[src/rtl/stable_sampler_pkg.sv]
// -----------------------------------------------------------------------------
// stable_sampler_pkg
// Shared defaults and helpers for the stable_sampler front-panel input path.
//   DEF_WIDTH    : default sampled bus width
//   DEF_TICK_DIV : default clocks per sample tick
//   DEF_MATCH_N  : default consecutive equal samples needed for stability
//   cnt_width()  : bits needed to count 0..n-1, never less than 1
// -----------------------------------------------------------------------------
package stable_sampler_pkg;

   localparam int DEF_WIDTH    = 14;
   localparam int DEF_TICK_DIV = 20701;
   localparam int DEF_MATCH_N  = 2;

   // $clog2 returns 0 for n <= 1, which would give a zero-width vector.
   function automatic int cnt_width(input int n);
      return (n <= 2) ? 1 : $clog2(n);
   endfunction

endpackage

[src/rtl/tick_gen.sv]
// -----------------------------------------------------------------------------
// tick_gen
// Free-running divider that marks one sample instant every TICK_DIV clocks.
// Ports:
//   clk       in  system clock
//   rst       in  asynchronous active-low reset
//   locked    in  synchronous clear, active high
//   sample_en out combinational, high on the clock edge that takes a sample
//   tick      out registered copy of sample_en, high the cycle after that edge
// -----------------------------------------------------------------------------
module tick_gen
   import stable_sampler_pkg::*;
#(
   parameter int TICK_DIV = DEF_TICK_DIV
) (
   input  logic clk,
   input  logic rst,
   input  logic locked,
   output logic sample_en,
   output logic tick
);

   localparam int                CNT_W    = cnt_width(TICK_DIV);
   localparam logic [CNT_W-1:0] CNT_LAST = CNT_W'(TICK_DIV - 1);

   logic [CNT_W-1:0] cnt;

   // Suppressed while locked so the parent never samples during a clear.
   assign sample_en = !locked && (cnt == CNT_LAST);

   // NOTE: sequential state uses non-blocking assignments so every register
   // updates from the same pre-edge values, independent of statement order.
   always_ff @(posedge clk or negedge rst) begin
      if (!rst) begin
         cnt  <= '0;
         tick <= 1'b0;
      end else if (locked) begin
         cnt  <= '0;
         tick <= 1'b0;
      end else begin
         tick <= sample_en;
         cnt  <= sample_en ? '0 : cnt + 1'b1;
      end
   end

endmodule

[src/rtl/stable_sampler.sv]
// -----------------------------------------------------------------------------
// stable_sampler
// Samples a raw WIDTH-bit switch/keypad bus once per TICK_DIV clocks and
// accepts a value after MATCH_N consecutive equal samples.
// Ports:
//   clk        in  system clock
//   rst        in  asynchronous active-low reset
//   locked     in  synchronous clear, active high (clock source unsettled)
//   num        in  raw input bus, only looked at on a sample edge
//   stable     out high while the last MATCH_N samples were equal
//   stable_val out last accepted stable value
//   update     out one-cycle strobe when stable_val takes a first/new value
//   tick       out one-cycle strobe after each sample instant
// -----------------------------------------------------------------------------
module stable_sampler
   import stable_sampler_pkg::*;
#(
   parameter int WIDTH     = DEF_WIDTH,
   parameter int TICK_DIV  = DEF_TICK_DIV,
   parameter int MATCH_N   = DEF_MATCH_N,
   parameter int HOLD_LAST = 1
) (
   input  logic             clk,
   input  logic             rst,
   input  logic             locked,
   input  logic [WIDTH-1:0] num,
   output logic             stable,
   output logic [WIDTH-1:0] stable_val,
   output logic             update,
   output logic             tick
);

   localparam int               RUN_W   = cnt_width(MATCH_N + 1);
   localparam logic [RUN_W-1:0] RUN_MAX = RUN_W'(MATCH_N);
   // run value that, with one more match, completes a stable streak
   localparam logic [RUN_W-1:0] RUN_ACC = RUN_W'(MATCH_N - 1);

   logic             sample_en;
   logic [WIDTH-1:0] ref_val;
   logic [RUN_W-1:0] run;
   logic             first_done;

   tick_gen #(
      .TICK_DIV (TICK_DIV)
   ) u_tick_gen (
      .clk       (clk),
      .rst       (rst),
      .locked    (locked),
      .sample_en (sample_en),
      .tick      (tick)
   );

   always_ff @(posedge clk or negedge rst) begin
      if (!rst) begin
         ref_val    <= '0;
         run        <= '0;
         stable     <= 1'b0;
         stable_val <= '0;
         update     <= 1'b0;
         first_done <= 1'b0;
      end else if (locked) begin
         ref_val    <= '0;
         run        <= '0;
         stable     <= 1'b0;
         update     <= 1'b0;
         first_done <= 1'b0;
         if (HOLD_LAST == 0) begin
            stable_val <= '0;
         end
      end else begin
         // NOTE: update is defaulted low every cycle so that the single
         // assignment below produces a one-cycle strobe, not a held level.
         update <= 1'b0;
         if (sample_en) begin
            if (num != ref_val) begin
               ref_val <= num;
               run     <= RUN_W'(1);
               stable  <= 1'b0;
            end else begin
               stable <= (run >= RUN_ACC);
               if (run != RUN_MAX) begin
                  run <= run + 1'b1;
               end
               // Acceptance happens only on the transition into a full run,
               // so a long stable period never re-strobes.
               if (run == RUN_ACC) begin
                  stable_val <= ref_val;
                  update     <= !first_done || (ref_val != stable_val);
                  first_done <= 1'b1;
               end
            end
         end
      end
   end

endmodule

[config.mk]
export PLATFORM = asap7
export DESIGN_NAME = stable_sampler
export DESIGN_NICKNAME = d
export VERILOG_FILES = /design/src/rtl/stable_sampler_pkg.sv /design/src/rtl/tick_gen.sv /design/src/rtl/stable_sampler.sv
export SDC_FILE = /design/constraint.sdc
export NUM_CORES = 1
export LEC_CHECK = 0
export BUFFER_PORTS_ARGS = -buffer_cell BUFx2_ASAP7_75t_R
export CAP_MARGIN = 20
export CORE_MARGIN = 1.2
export CORE_UTILIZATION = 45
export CORNER = WC
export DETAILED_ROUTE_END_ITERATION = 10
export PLACE_DENSITY = 0.66
export RECOVER_POWER = 100
export SLEW_MARGIN = 20
export SYNTH_ARGS = -nofsm -noshare
export SYNTH_HDL_FRONTEND = slang
export SYNTH_HIERARCHICAL = 1
export SYNTH_MINIMUM_KEEP_SIZE = 0
export SYNTH_SLANG_ARGS = --single-unit
[constraint.sdc]
# times in ps, capacitances in fF
create_clock -name clk -period 750 [get_ports clk]
set_clock_uncertainty 20 [all_clocks]
set_input_delay 37.5 -clock clk [delete_from_list [all_inputs] [get_ports clk]]
set_output_delay 37.5 -clock clk [all_outputs]
set_load 5 [all_outputs]
==> impl_metrics.yaml, run 1 <==
die:
  core.rowCount: 34
  die_h_um: 11.9
  die_x_um: 11.9
  io_pins: 34
  die-area_um2: 143
  design.core.area_um2: 86.8
  start_util: 0.472
routing:
  wl_per_cell_um: 1.71
  ant_nets: 0
  first_iter_violations: 76
  dr_wl_m3_um: 363
  m4RoutedLength_um: 53
  drc: 0
  wl_m2_um: 307
  drtPass1Iterations: 3
  vias: 2745
  routed_wl_um: 747
  viasPerCell: 6.27
place:
  post_dp_cell_area_um2: 46.0
  port_buffers: 33
  globalplace.congestion: 0.541
  dp_hpwl_um: 531
sta:
  hold_viol_final: 0
  drv_slew: 0
  layout_min_cycle_time_ps: 701
  layout_worst_path_cycle_share: 0.935
  tightest_slew_ps: 229
  rsz0062_at_grt: "false"
  setup_viol: 0
  fmax_mhz: 1430
  setup_tns_ps: 0
  slew_headroom: 0.286
clock_tree:
  cts_resized: 0
  clk_latency_ps: 86
  cts_buffers: 5
  clock_sinks: 49
  cts_tree: "built"
  cts_buffer_depth: 2
  clk_pin_slew_ps: 71
  cts_root_buffer: "BUFx2"
  cts_max_level: 2
critical_path:
  slowest_delay_ps: 127
  worstPathRequired_ps: 782
  startpoint_type: "register"
  cp_max_fo: 11
  rrSetupSlack_ps: 49
  crit_top_cell: "OR5x1"
  crit_type: "reg2reg"
  cp-startpoint: "u_tick_gen/cnt[4]$_DFF_PN0_"
  path_cells: "OR2x2, OR5x1, OR3x1, INVx2, INVx1, OR4x1, OR5x1, BUFx2, AND2x2, AOI21x1"
  slowest_stage: "DFFASRHQNx1"
  cp-end-kind: "register"
  cp_data_arrival_time_ps: 733
  reg2reg_from: "u_tick_gen/cnt[4]$_DFF_PN0_"
final_layout:
  layout_commonest_cell: "BUFx2"
  stdcell_area_um2: 48.8
  layout_common_cells: "BUFx2 (74), DFFASRHQNx1 (49), TIEHIx1 (49), AOI21x1 (28), INVx1 (24)"
  final_nets: 386
  area_growth_syn_to_layout_pct: 19.1
  antenna_cells: 0
  post-route-util: 0.562
  drive_gt1_frac: 0.414
min_path:
  min_path_type: "in2reg"
  min_from: "num[6]"
global_route:
  grt_max_degree: 33
  grt_pass1_vias: 2553
  grtUsageTotal: 0.0664
  grt_overflow: 0
  grt_pass1_wl_um: 1230
power:
  total_power_w: 0.0000830
  internal_power_w: 0.0000571
  comb_power_share: 0.120
  p_clk_frac: 0.406
  p_per_area_nw_per_um2: 1700
  static-leakage-power_nw: 530
  switching_power_w: 0.0000253
  vdd_drop_max_uv: 701
  seqPwrFrac: 0.474
  swShare: 0.305
yosys:
  synth.distinct_cells: 32
  synthArstFlopShare: 1.00
  yosys_warnings: 33
  postSynthCellCount: 262
  syn_avg_cell_area_um2: 0.156
  yosys.area.top_type_share: 0.454
  ys_seq_area_frac: 0.454
  synth_top_area_cell: "DFFASRHQNx1"
  ys_ff_latch: 49
  synth_ff_type: "DFFASRHQNx1"
  synthesis.area_um2: 41.0
  ys_top_cells_by_area: "DFFASRHQNx1 (45%), AOI21x1 (8.0%), XOR2x2 (5.5%), OA21x2 (5.0%), XNOR2x2 (4.7%)"
run:
  max_cap_viol_count: 0
status:
  status: "finished clean"
kinds of logic after synthesis:
group,count (synthesis),share of synthesized area
AND/OR/NAND/NOR,78,0.188
AO/OA/AOI/OAI,65,0.180
flip-flops,49,0.454
buffers and inverters,42,0.0751
XOR/XNOR,26,0.102
other,2,0.00214
synth_stat cells (6+ instances only):
| cell | number |
|---|---|
| OR3x1 | 7 |
| INVx1 | 25 |
| OR4x1 | 10 |
| XNOR2x2 | 12 |
| AND3x1 | 21 |
| DFFASRHQNx1 | 49 |
| OAI21x1 | 9 |
| XOR2x2 | 14 |
| AND2x2 | 12 |
| OA21x2 | 20 |
| NAND2x1 | 9 |
| BUFx6f | 6 |
| AOI21x1 | 28 |
worst max-delay path: cells and delay by family (launching register included):
kind                   cells  cell delay (ps)
AOI/OAI and AO/OA          1               18
buffers and inverters      3              102
DFF                        1              127
and+or+nand+nor            6              398
state kept, by name, indices dropped and copies added, names as in the netlist:
name and count:
u_tick_gen/tick 1, stable_val 14, run 2, first_done 1, stable 1, u_tick_gen/cnt 15, update 1, ref_val 14
power by group through the flow:
stage,logic (W),clock network [W],registers [W]
detailed placement,0.00000791,0,0.0000406
finish,0.00000995,0.0000337,0.0000393
CTS,0.00000938,0.0000344,0.0000393
global placement,0.00000790,0,0.0000406
global route,0.0000106,0.0000358,0.0000393
floorplan,0.00000475,0,0.0000406
through the flow:
step	hold slack, ps	setup slack [ps]	cells
after global routing	1.13	24.8	438
after global placement	49.1	88.4	400
after detailed placement	49.9	81.2	400
after CTS	0.0833	65.2	430
final	4.05	48.7	438
after floorplan	-10.7	98.2	309
final timing paths:
path / end / depth (start not counted)
worst max-delay path: stable_val[12]$_DFFE_PN0P_ / 10
worst min-delay path: ref_val[6]$_DFFE_PN0P_ / 4
worst max register to register: stable_val[12]$_DFFE_PN0P_ / 10
worst min register to register: stable_val[8]$_DFFE_PN0P_ / 2
max in group asynchronous: first_done$_DFFE_PN0P_ / 4
min in group asynchronous: ref_val[10]$_DFFE_PN0P_ / 4
area by class of cell:
class	instances	area, µm²
Clock buffer	7	0.744
Clock inverter	1	0.102
Fill cell	478	38.0
Inverter	26	1.17
Multi-Input combinational cell	169	19.0
Sequential cell	49	18.6
Tap cell	68	1.98
Tie cell	49	2.14
Timing Repair Buffer	69	5.03
timing repair:
action,in CTS,in global routing
setup buffers,0,0
endpoints found under the hold margin,42,8
hold buffers,22,8
per-layer routing:
metal  vias up  global-route usage  share of wire
M6           0                   0              0
M7           -                   0              0
M4          24              0.0192          0.071
M3         112               0.131           0.49
M5           0              0.0192          0.029
M2        1562               0.156           0.41
M1        1047                   -              -
No activity file was read; power rests on OpenSTA's default activity.
==> inputs of run 2 (changes only) <==
Settings changed: CELL_PAD_IN_SITES_DETAIL_PLACEMENT set to 0, CELL_PAD_IN_SITES_GLOBAL_PLACEMENT set to 1, PLACE_DENSITY 0.66 to unset, PLACE_DENSITY_LB_ADDON set to 0.1.
==> run 2 against run 1 <==
  * Sequential share of layout area fell by 0.14 points
  * Cell count rose by 0.68%
  * Fmax shrank 1.5%
  * Non-clock buffer count grew 3
  * Combinational power about the same
  * Critical path depth stayed put
  * Final area is 0.36% higher
  * Worst setup slack lost 11 ps
  * Register-to-register slack got worse by 11 ps
  * Sequential power barely moved
  * Critical endpoint is now first_done$_DFFE_PN0P_
  * Largest cell class unchanged
  * Largest power group unchanged
==> impl_metrics.yaml, run 2 (synthesis results as in run 1) <==
clock_tree:
  clk_pin_slew_ps: 70
  clk_latency_ps: 86
  cts-hold-fix-buffers: 23
  cts_buffer_depth: 2
  clock_sinks: 49
  cts_tree: "built"
  cts_setup_buffers: 0
  cts_max_level: 2
  cts_resized: 0
  cts_root_buffer: "BUFx2"
  cts_buffers: 5
die:
  start_util: 0.472
  core.rowCount: 34
  die_h_um: 11.9
  design.core.area_um2: 86.8
  die-area_um2: 143
  die_x_um: 11.9
  io_pins: 34
sta:
  fmax_mhz: 1400
  rsz0062_at_grt: "false"
  drv_slew: 0
  setup_viol: 0
  layout_min_cycle_time_ps: 712
  layout_worst_path_cycle_share: 0.950
  setup_tns_ps: 0
  hold_viol_final: 0
  tightest_slew_ps: 230
  slew_headroom: 0.280
  whs_ps: 5.80
place:
  globalplace.congestion: 0.545
  port_buffers: 33
  dp_hpwl_um: 524
power:
  static-leakage-power_nw: 533
  comb_power_share: 0.128
  vdd_drop_max_uv: 772
  switching_power_w: 0.0000254
  internal_power_w: 0.0000532
  p_per_area_nw_per_um2: 1620
  p_clk_frac: 0.375
  swShare: 0.321
  seqPwrFrac: 0.497
routing:
  viasPerCell: 6.14
  vias: 2706
  dr_wl_m3_um: 337
  first_iter_violations: 63
  drtPass1Iterations: 3
  wl_per_cell_um: 1.70
  routed_wl_um: 749
  drc: 0
  ant_nets: 0
  m4RoutedLength_um: 50
  wl_m2_um: 338
critical_path:
  startpoint_type: "register"
  worstPathRequired_ps: 787
  crit_type: "reg2reg"
  cp_data_arrival_time_ps: 750
  cp-end-kind: "register"
  cp_max_fo: 17
final_layout:
  antenna_cells: 0
  top_register: "u_tick_gen/cnt"
  largest_reg_flops: 15
  layout_commonest_cell: "BUFx2"
  final_nets: 389
  layout_common_cells: "BUFx2 (77), DFFASRHQNx1 (49), TIEHIx1 (49), AOI21x1 (28), INVx1 (24)"
  post-route-util: 0.564
  area_growth_syn_to_layout_pct: 19.5
  drive_gt1_frac: 0.416
  top_regs: "u_tick_gen/cnt (15), ref_val (14), stable_val (14)"
global_route:
  grtUsageTotal: 0.0659
  grt_max_degree: 33
  grt_pass1_vias: 2435
  grt_overflow: 0
  grt_pass1_wl_um: 1190
status:
  status: "finished clean"
run:
  max_cap_viol_count: 0
min_path:
  min_path_type: "in2reg"
## run 2: critical path, stage by stage (launching register included)
cell and delay (ps):
DFFASRHQNx1 127, OR2x2 45, OR5x1 76, OR3x1 52
INVx2 14, INVx1 14, OR4x1 66, OR5x1 154
BUFx2 70, OAI21x1 14, BUFx2 30
## run 2: per-layer routing
| metal | vias up | global-route usage | part of all wire |
|---|---|---|---|
| M5 | 0 | 0.0186 | 0.029 |
| M7 | - | 0 | 0 |
| M6 | 0 | 0 | 0 |
| M4 | 18 | 0.0200 | 0.067 |
| M1 | 1053 | - | - |
| M3 | 97 | 0.115 | 0.45 |
| M2 | 1538 | 0.171 | 0.45 |
## run 2: area by class of cell
type | instances | area (µm²)
clock buffer | 6 | 0.539
clock inverter | 2 | 0.160
sequential | 49 | 18.6
tap | 68 | 1.98
inverter | 26 | 1.17
timing repair buffer | 72 | 5.25
fill | 462 | 37.8
multi-input combinational | 169 | 19.1
tie | 49 | 2.14
## run 2: through the flow
stage	total power, W	std cells	setup WS [ps]	instance area (µm²)
3_3_place_gp	0.0000485	400	72.2	45.9
4_1_cts	0.0000791	431	33.4	48.3
2_1_floorplan	0.0000453	309	98.2	43.0
6_report	0.0000791	441	37.7	49.0
3_5_place_dp	0.0000485	400	64.2	45.9
5_1_grt	0.0000819	441	16.4	49.0
## run 2: path summary, 6_finish.rpt
check	endpoint	startpoint	depth (start not counted)	slack [ps]
worst max register to register	first_done$_DFFE_PN0P_	u_tick_gen/cnt[4]$_DFF_PN0_	10	38
min in group asynchronous	stable_val[6]$_DFFE_PN0P_	rst	4	19
worst max-delay path	first_done$_DFFE_PN0P_	u_tick_gen/cnt[4]$_DFF_PN0_	10	38
worst min register to register	stable_val[2]$_DFFE_PN0P_	ref_val[2]$_DFFE_PN0P_	1	76
max in group asynchronous	stable_val[8]$_DFFE_PN0P_	rst	4	630
worst min-delay path	ref_val[8]$_DFFE_PN0P_	num[8]	4	6
## run 2: power by group through the flow
stage | combinational (W) | sequential, W | clock, W
finish | 0.0000101 | 0.0000393 | 0.0000296
detailed placement | 0.00000788 | 0.0000407 | 0
global route | 0.0000107 | 0.0000394 | 0.0000318
floorplan | 0.00000475 | 0.0000406 | 0
global placement | 0.00000786 | 0.0000406 | 0
CTS | 0.00000941 | 0.0000393 | 0.0000304
==> inputs of run 3 (changes only) <==
Settings changed: RECOVER_POWER 100 to unset.
==> run 3 against run 2 <==
  * Sequential power is essentially flat
  * First-iteration DRC count shrank 7.9%
  * Routed wire length shrank 0.27%
  * Clock power is essentially flat
  * Final area grew 0.18%
  * Via count grew 0.52%
  * Combinational power is essentially flat
  * Utilization grew 0.10 points
  * Hold slack lost 0.092 ps
  * Sequential share of layout area shrank 0.068 points
  * Register-to-register slack is essentially flat
==> impl_metrics.yaml, run 3 (synthesis results as in run 1) <==
routing:
  wl_m2_um: 336
  routed_wl_um: 747
  m4RoutedLength_um: 51
  drtPass1Iterations: 3
  ant_nets: 0
  highest_layer: "M5"
  viasPerCell: 6.17
  drc: 0
  wl_per_cell_um: 1.69
  dr_wl_m3_um: 336
  first_iter_violations: 58
  vias: 2720
power:
  static-leakage-power_nw: 535
  p_per_area_nw_per_um2: 1610
  total_power_w: 0.0000791
  vdd_drop_max_uv: 772
critical_path:
  crit_family: "simple AND/OR/NAND/NOR gates"
  worstPathRequired_ps: 788
  crit_buf_inv: 4
  slowest_delay_ps: 155
  crit_type: "reg2reg"
  cp-end-kind: "register"
  startpoint_type: "register"
  cp_max_fo: 17
  rrSetupSlack_ps: 37
  path_cells: "OR2x2, OR5x1, OR3x1, INVx2, INVx1, OR4x1, OR5x1, BUFx3, OAI21x1, BUFx2"
  cp_data_arrival_time_ps: 751
  slowest_stage: "OR5x1"
  crit_top_cell: "OR5x1"
die:
  die-area_um2: 143
  start_util: 0.472
  core.rowCount: 34
  design.core.area_um2: 86.8
  die_x_um: 11.9
  die_h_um: 11.9
  io_pins: 34
place:
  globalplace.congestion: 0.545
  dp_hpwl_um: 524
  port_buffers: 33
  place_ws_ps: 64.2
  post_dp_cell_area_um2: 45.9
sta:
  hold_viol_final: 0
  layout_worst_path_cycle_share: 0.951
  setup_tns_ps: 0
  setup_viol: 0
  layout_setup_ws_ps: 36.6
  fmax_mhz: 1400
  rsz0062_at_grt: "false"
  drv_slew: 0
  layout_min_cycle_time_ps: 713
  tightest_slew_ps: 233
  slew_headroom: 0.272
clock_tree:
  cts_buffers: 5
  clk_latency_ps: 86
  cts_resized: 0
  cts_buffer_depth: 2
  clk_pin_slew_ps: 70
  cts_tree: "built"
  cts-hold-fix-buffers: 23
  cts_setup_buffers: 0
  cts_max_level: 2
  clock_sinks: 49
  cts_root_buffer: "BUFx2"
final_layout:
  regArea_um2: 18.6
  layout_commonest_cell: "BUFx2"
  largest_reg_flops: 15
  layout_common_cells: "BUFx2 (76), DFFASRHQNx1 (49), TIEHIx1 (49), AOI21x1 (28), INVx1 (24)"
  final_nets: 389
  top_regs: "u_tick_gen/cnt (15), ref_val (14), stable_val (14)"
  n_fill_cell: 459
  drive_gt1_frac: 0.421
  top_register: "u_tick_gen/cnt"
  area_growth_syn_to_layout_pct: 19.8
  antenna_cells: 0
  post-route-util: 0.565
  stdcell_area_um2: 49.0
  multi_input_area_um2: 19.2
global_route:
  grt_overflow: 0
  grt_pass1_wl_um: 1190
  grt_max_degree: 33
  grtUsageTotal: 0.0659
  grt_pass1_vias: 2435
run:
  max_cap_viol_count: 0
status:
  status: "finished clean"
min_path:
  min_path_type: "in2reg"
-- run 3: cell count changes in the layout (fill, tap and decap cells not counted) --
| cell | change |
|---|---|
| OR4x2 | +1 |
| NOR2x1 | -1 |
| NOR2x2 | +1 |
| OR4x1 | -1 |
| BUFx3 | +1 |
| BUFx2 | -1 |
-- run 3: final timing paths --
check | depth (start not counted) | startpoint | to
worst max-delay path | 10 | u_tick_gen/cnt[4]$_DFF_PN0_ | first_done$_DFFE_PN0P_
worst min-delay path | 4 | num[8] | ref_val[8]$_DFFE_PN0P_
worst max register to register | 10 | u_tick_gen/cnt[4]$_DFF_PN0_ | first_done$_DFFE_PN0P_
worst min register to register | 1 | ref_val[2]$_DFFE_PN0P_ | stable_val[2]$_DFFE_PN0P_
max in group asynchronous | 4 | rst | u_tick_gen/cnt[6]$_DFF_PN0_
min in group asynchronous | 4 | rst | stable_val[6]$_DFFE_PN0P_
-- run 3: metrics by stage --
stage,instances,hold WS [ps]
final,441,5.70
after global placement,400,53.0
after CTS,431,0.168
after detailed placement,400,52.5
after floorplan,309,-10.7
after global routing,441,1.29
-- run 3: final cells by class --
type / instances / area share
multi-input cells: 169 / 0.392
flip-flops and latches: 49 / 0.379
repair buffers: 72 / 0.107
tie cells: 49 / 0.0437
well taps: 68 / 0.0404
inverters: 26 / 0.0238
clock buffers: 6 / 0.0110
clock inverters: 2 / 0.00327
-- run 3: report_power, final --
group | internal (W) | total (W) | switching, W
Clock | 0.0000100 | 0.0000297 | 0.0000197
Combinational | 0.00000451 | 0.0000101 | 0.00000520
Sequential | 0.0000387 | 0.0000393 | 0.000000530
Total | 0.0000532 | 0.0000791 | 0.0000254
-- run 3: per-layer routing --
metal / global-route usage / up-vias
M6: 0 / 0
M5: 0.0186 / 0
M4: 0.0200 / 18
M1: - / 1053
M2: 0.171 / 1543
M7: 0 / -
M3: 0.115 / 106
-- run 3: worst register-to-register path, delay by kind of cell (launching register included) --
| family | cells | stage delay [ps] |
|---|---|---|
| buffers and inverters | 4 | 125 |
| AOI/OAI and AO/OA | 1 | 13 |
| DFF | 1 | 126 |
| and+or+nand+nor | 5 | 402 |
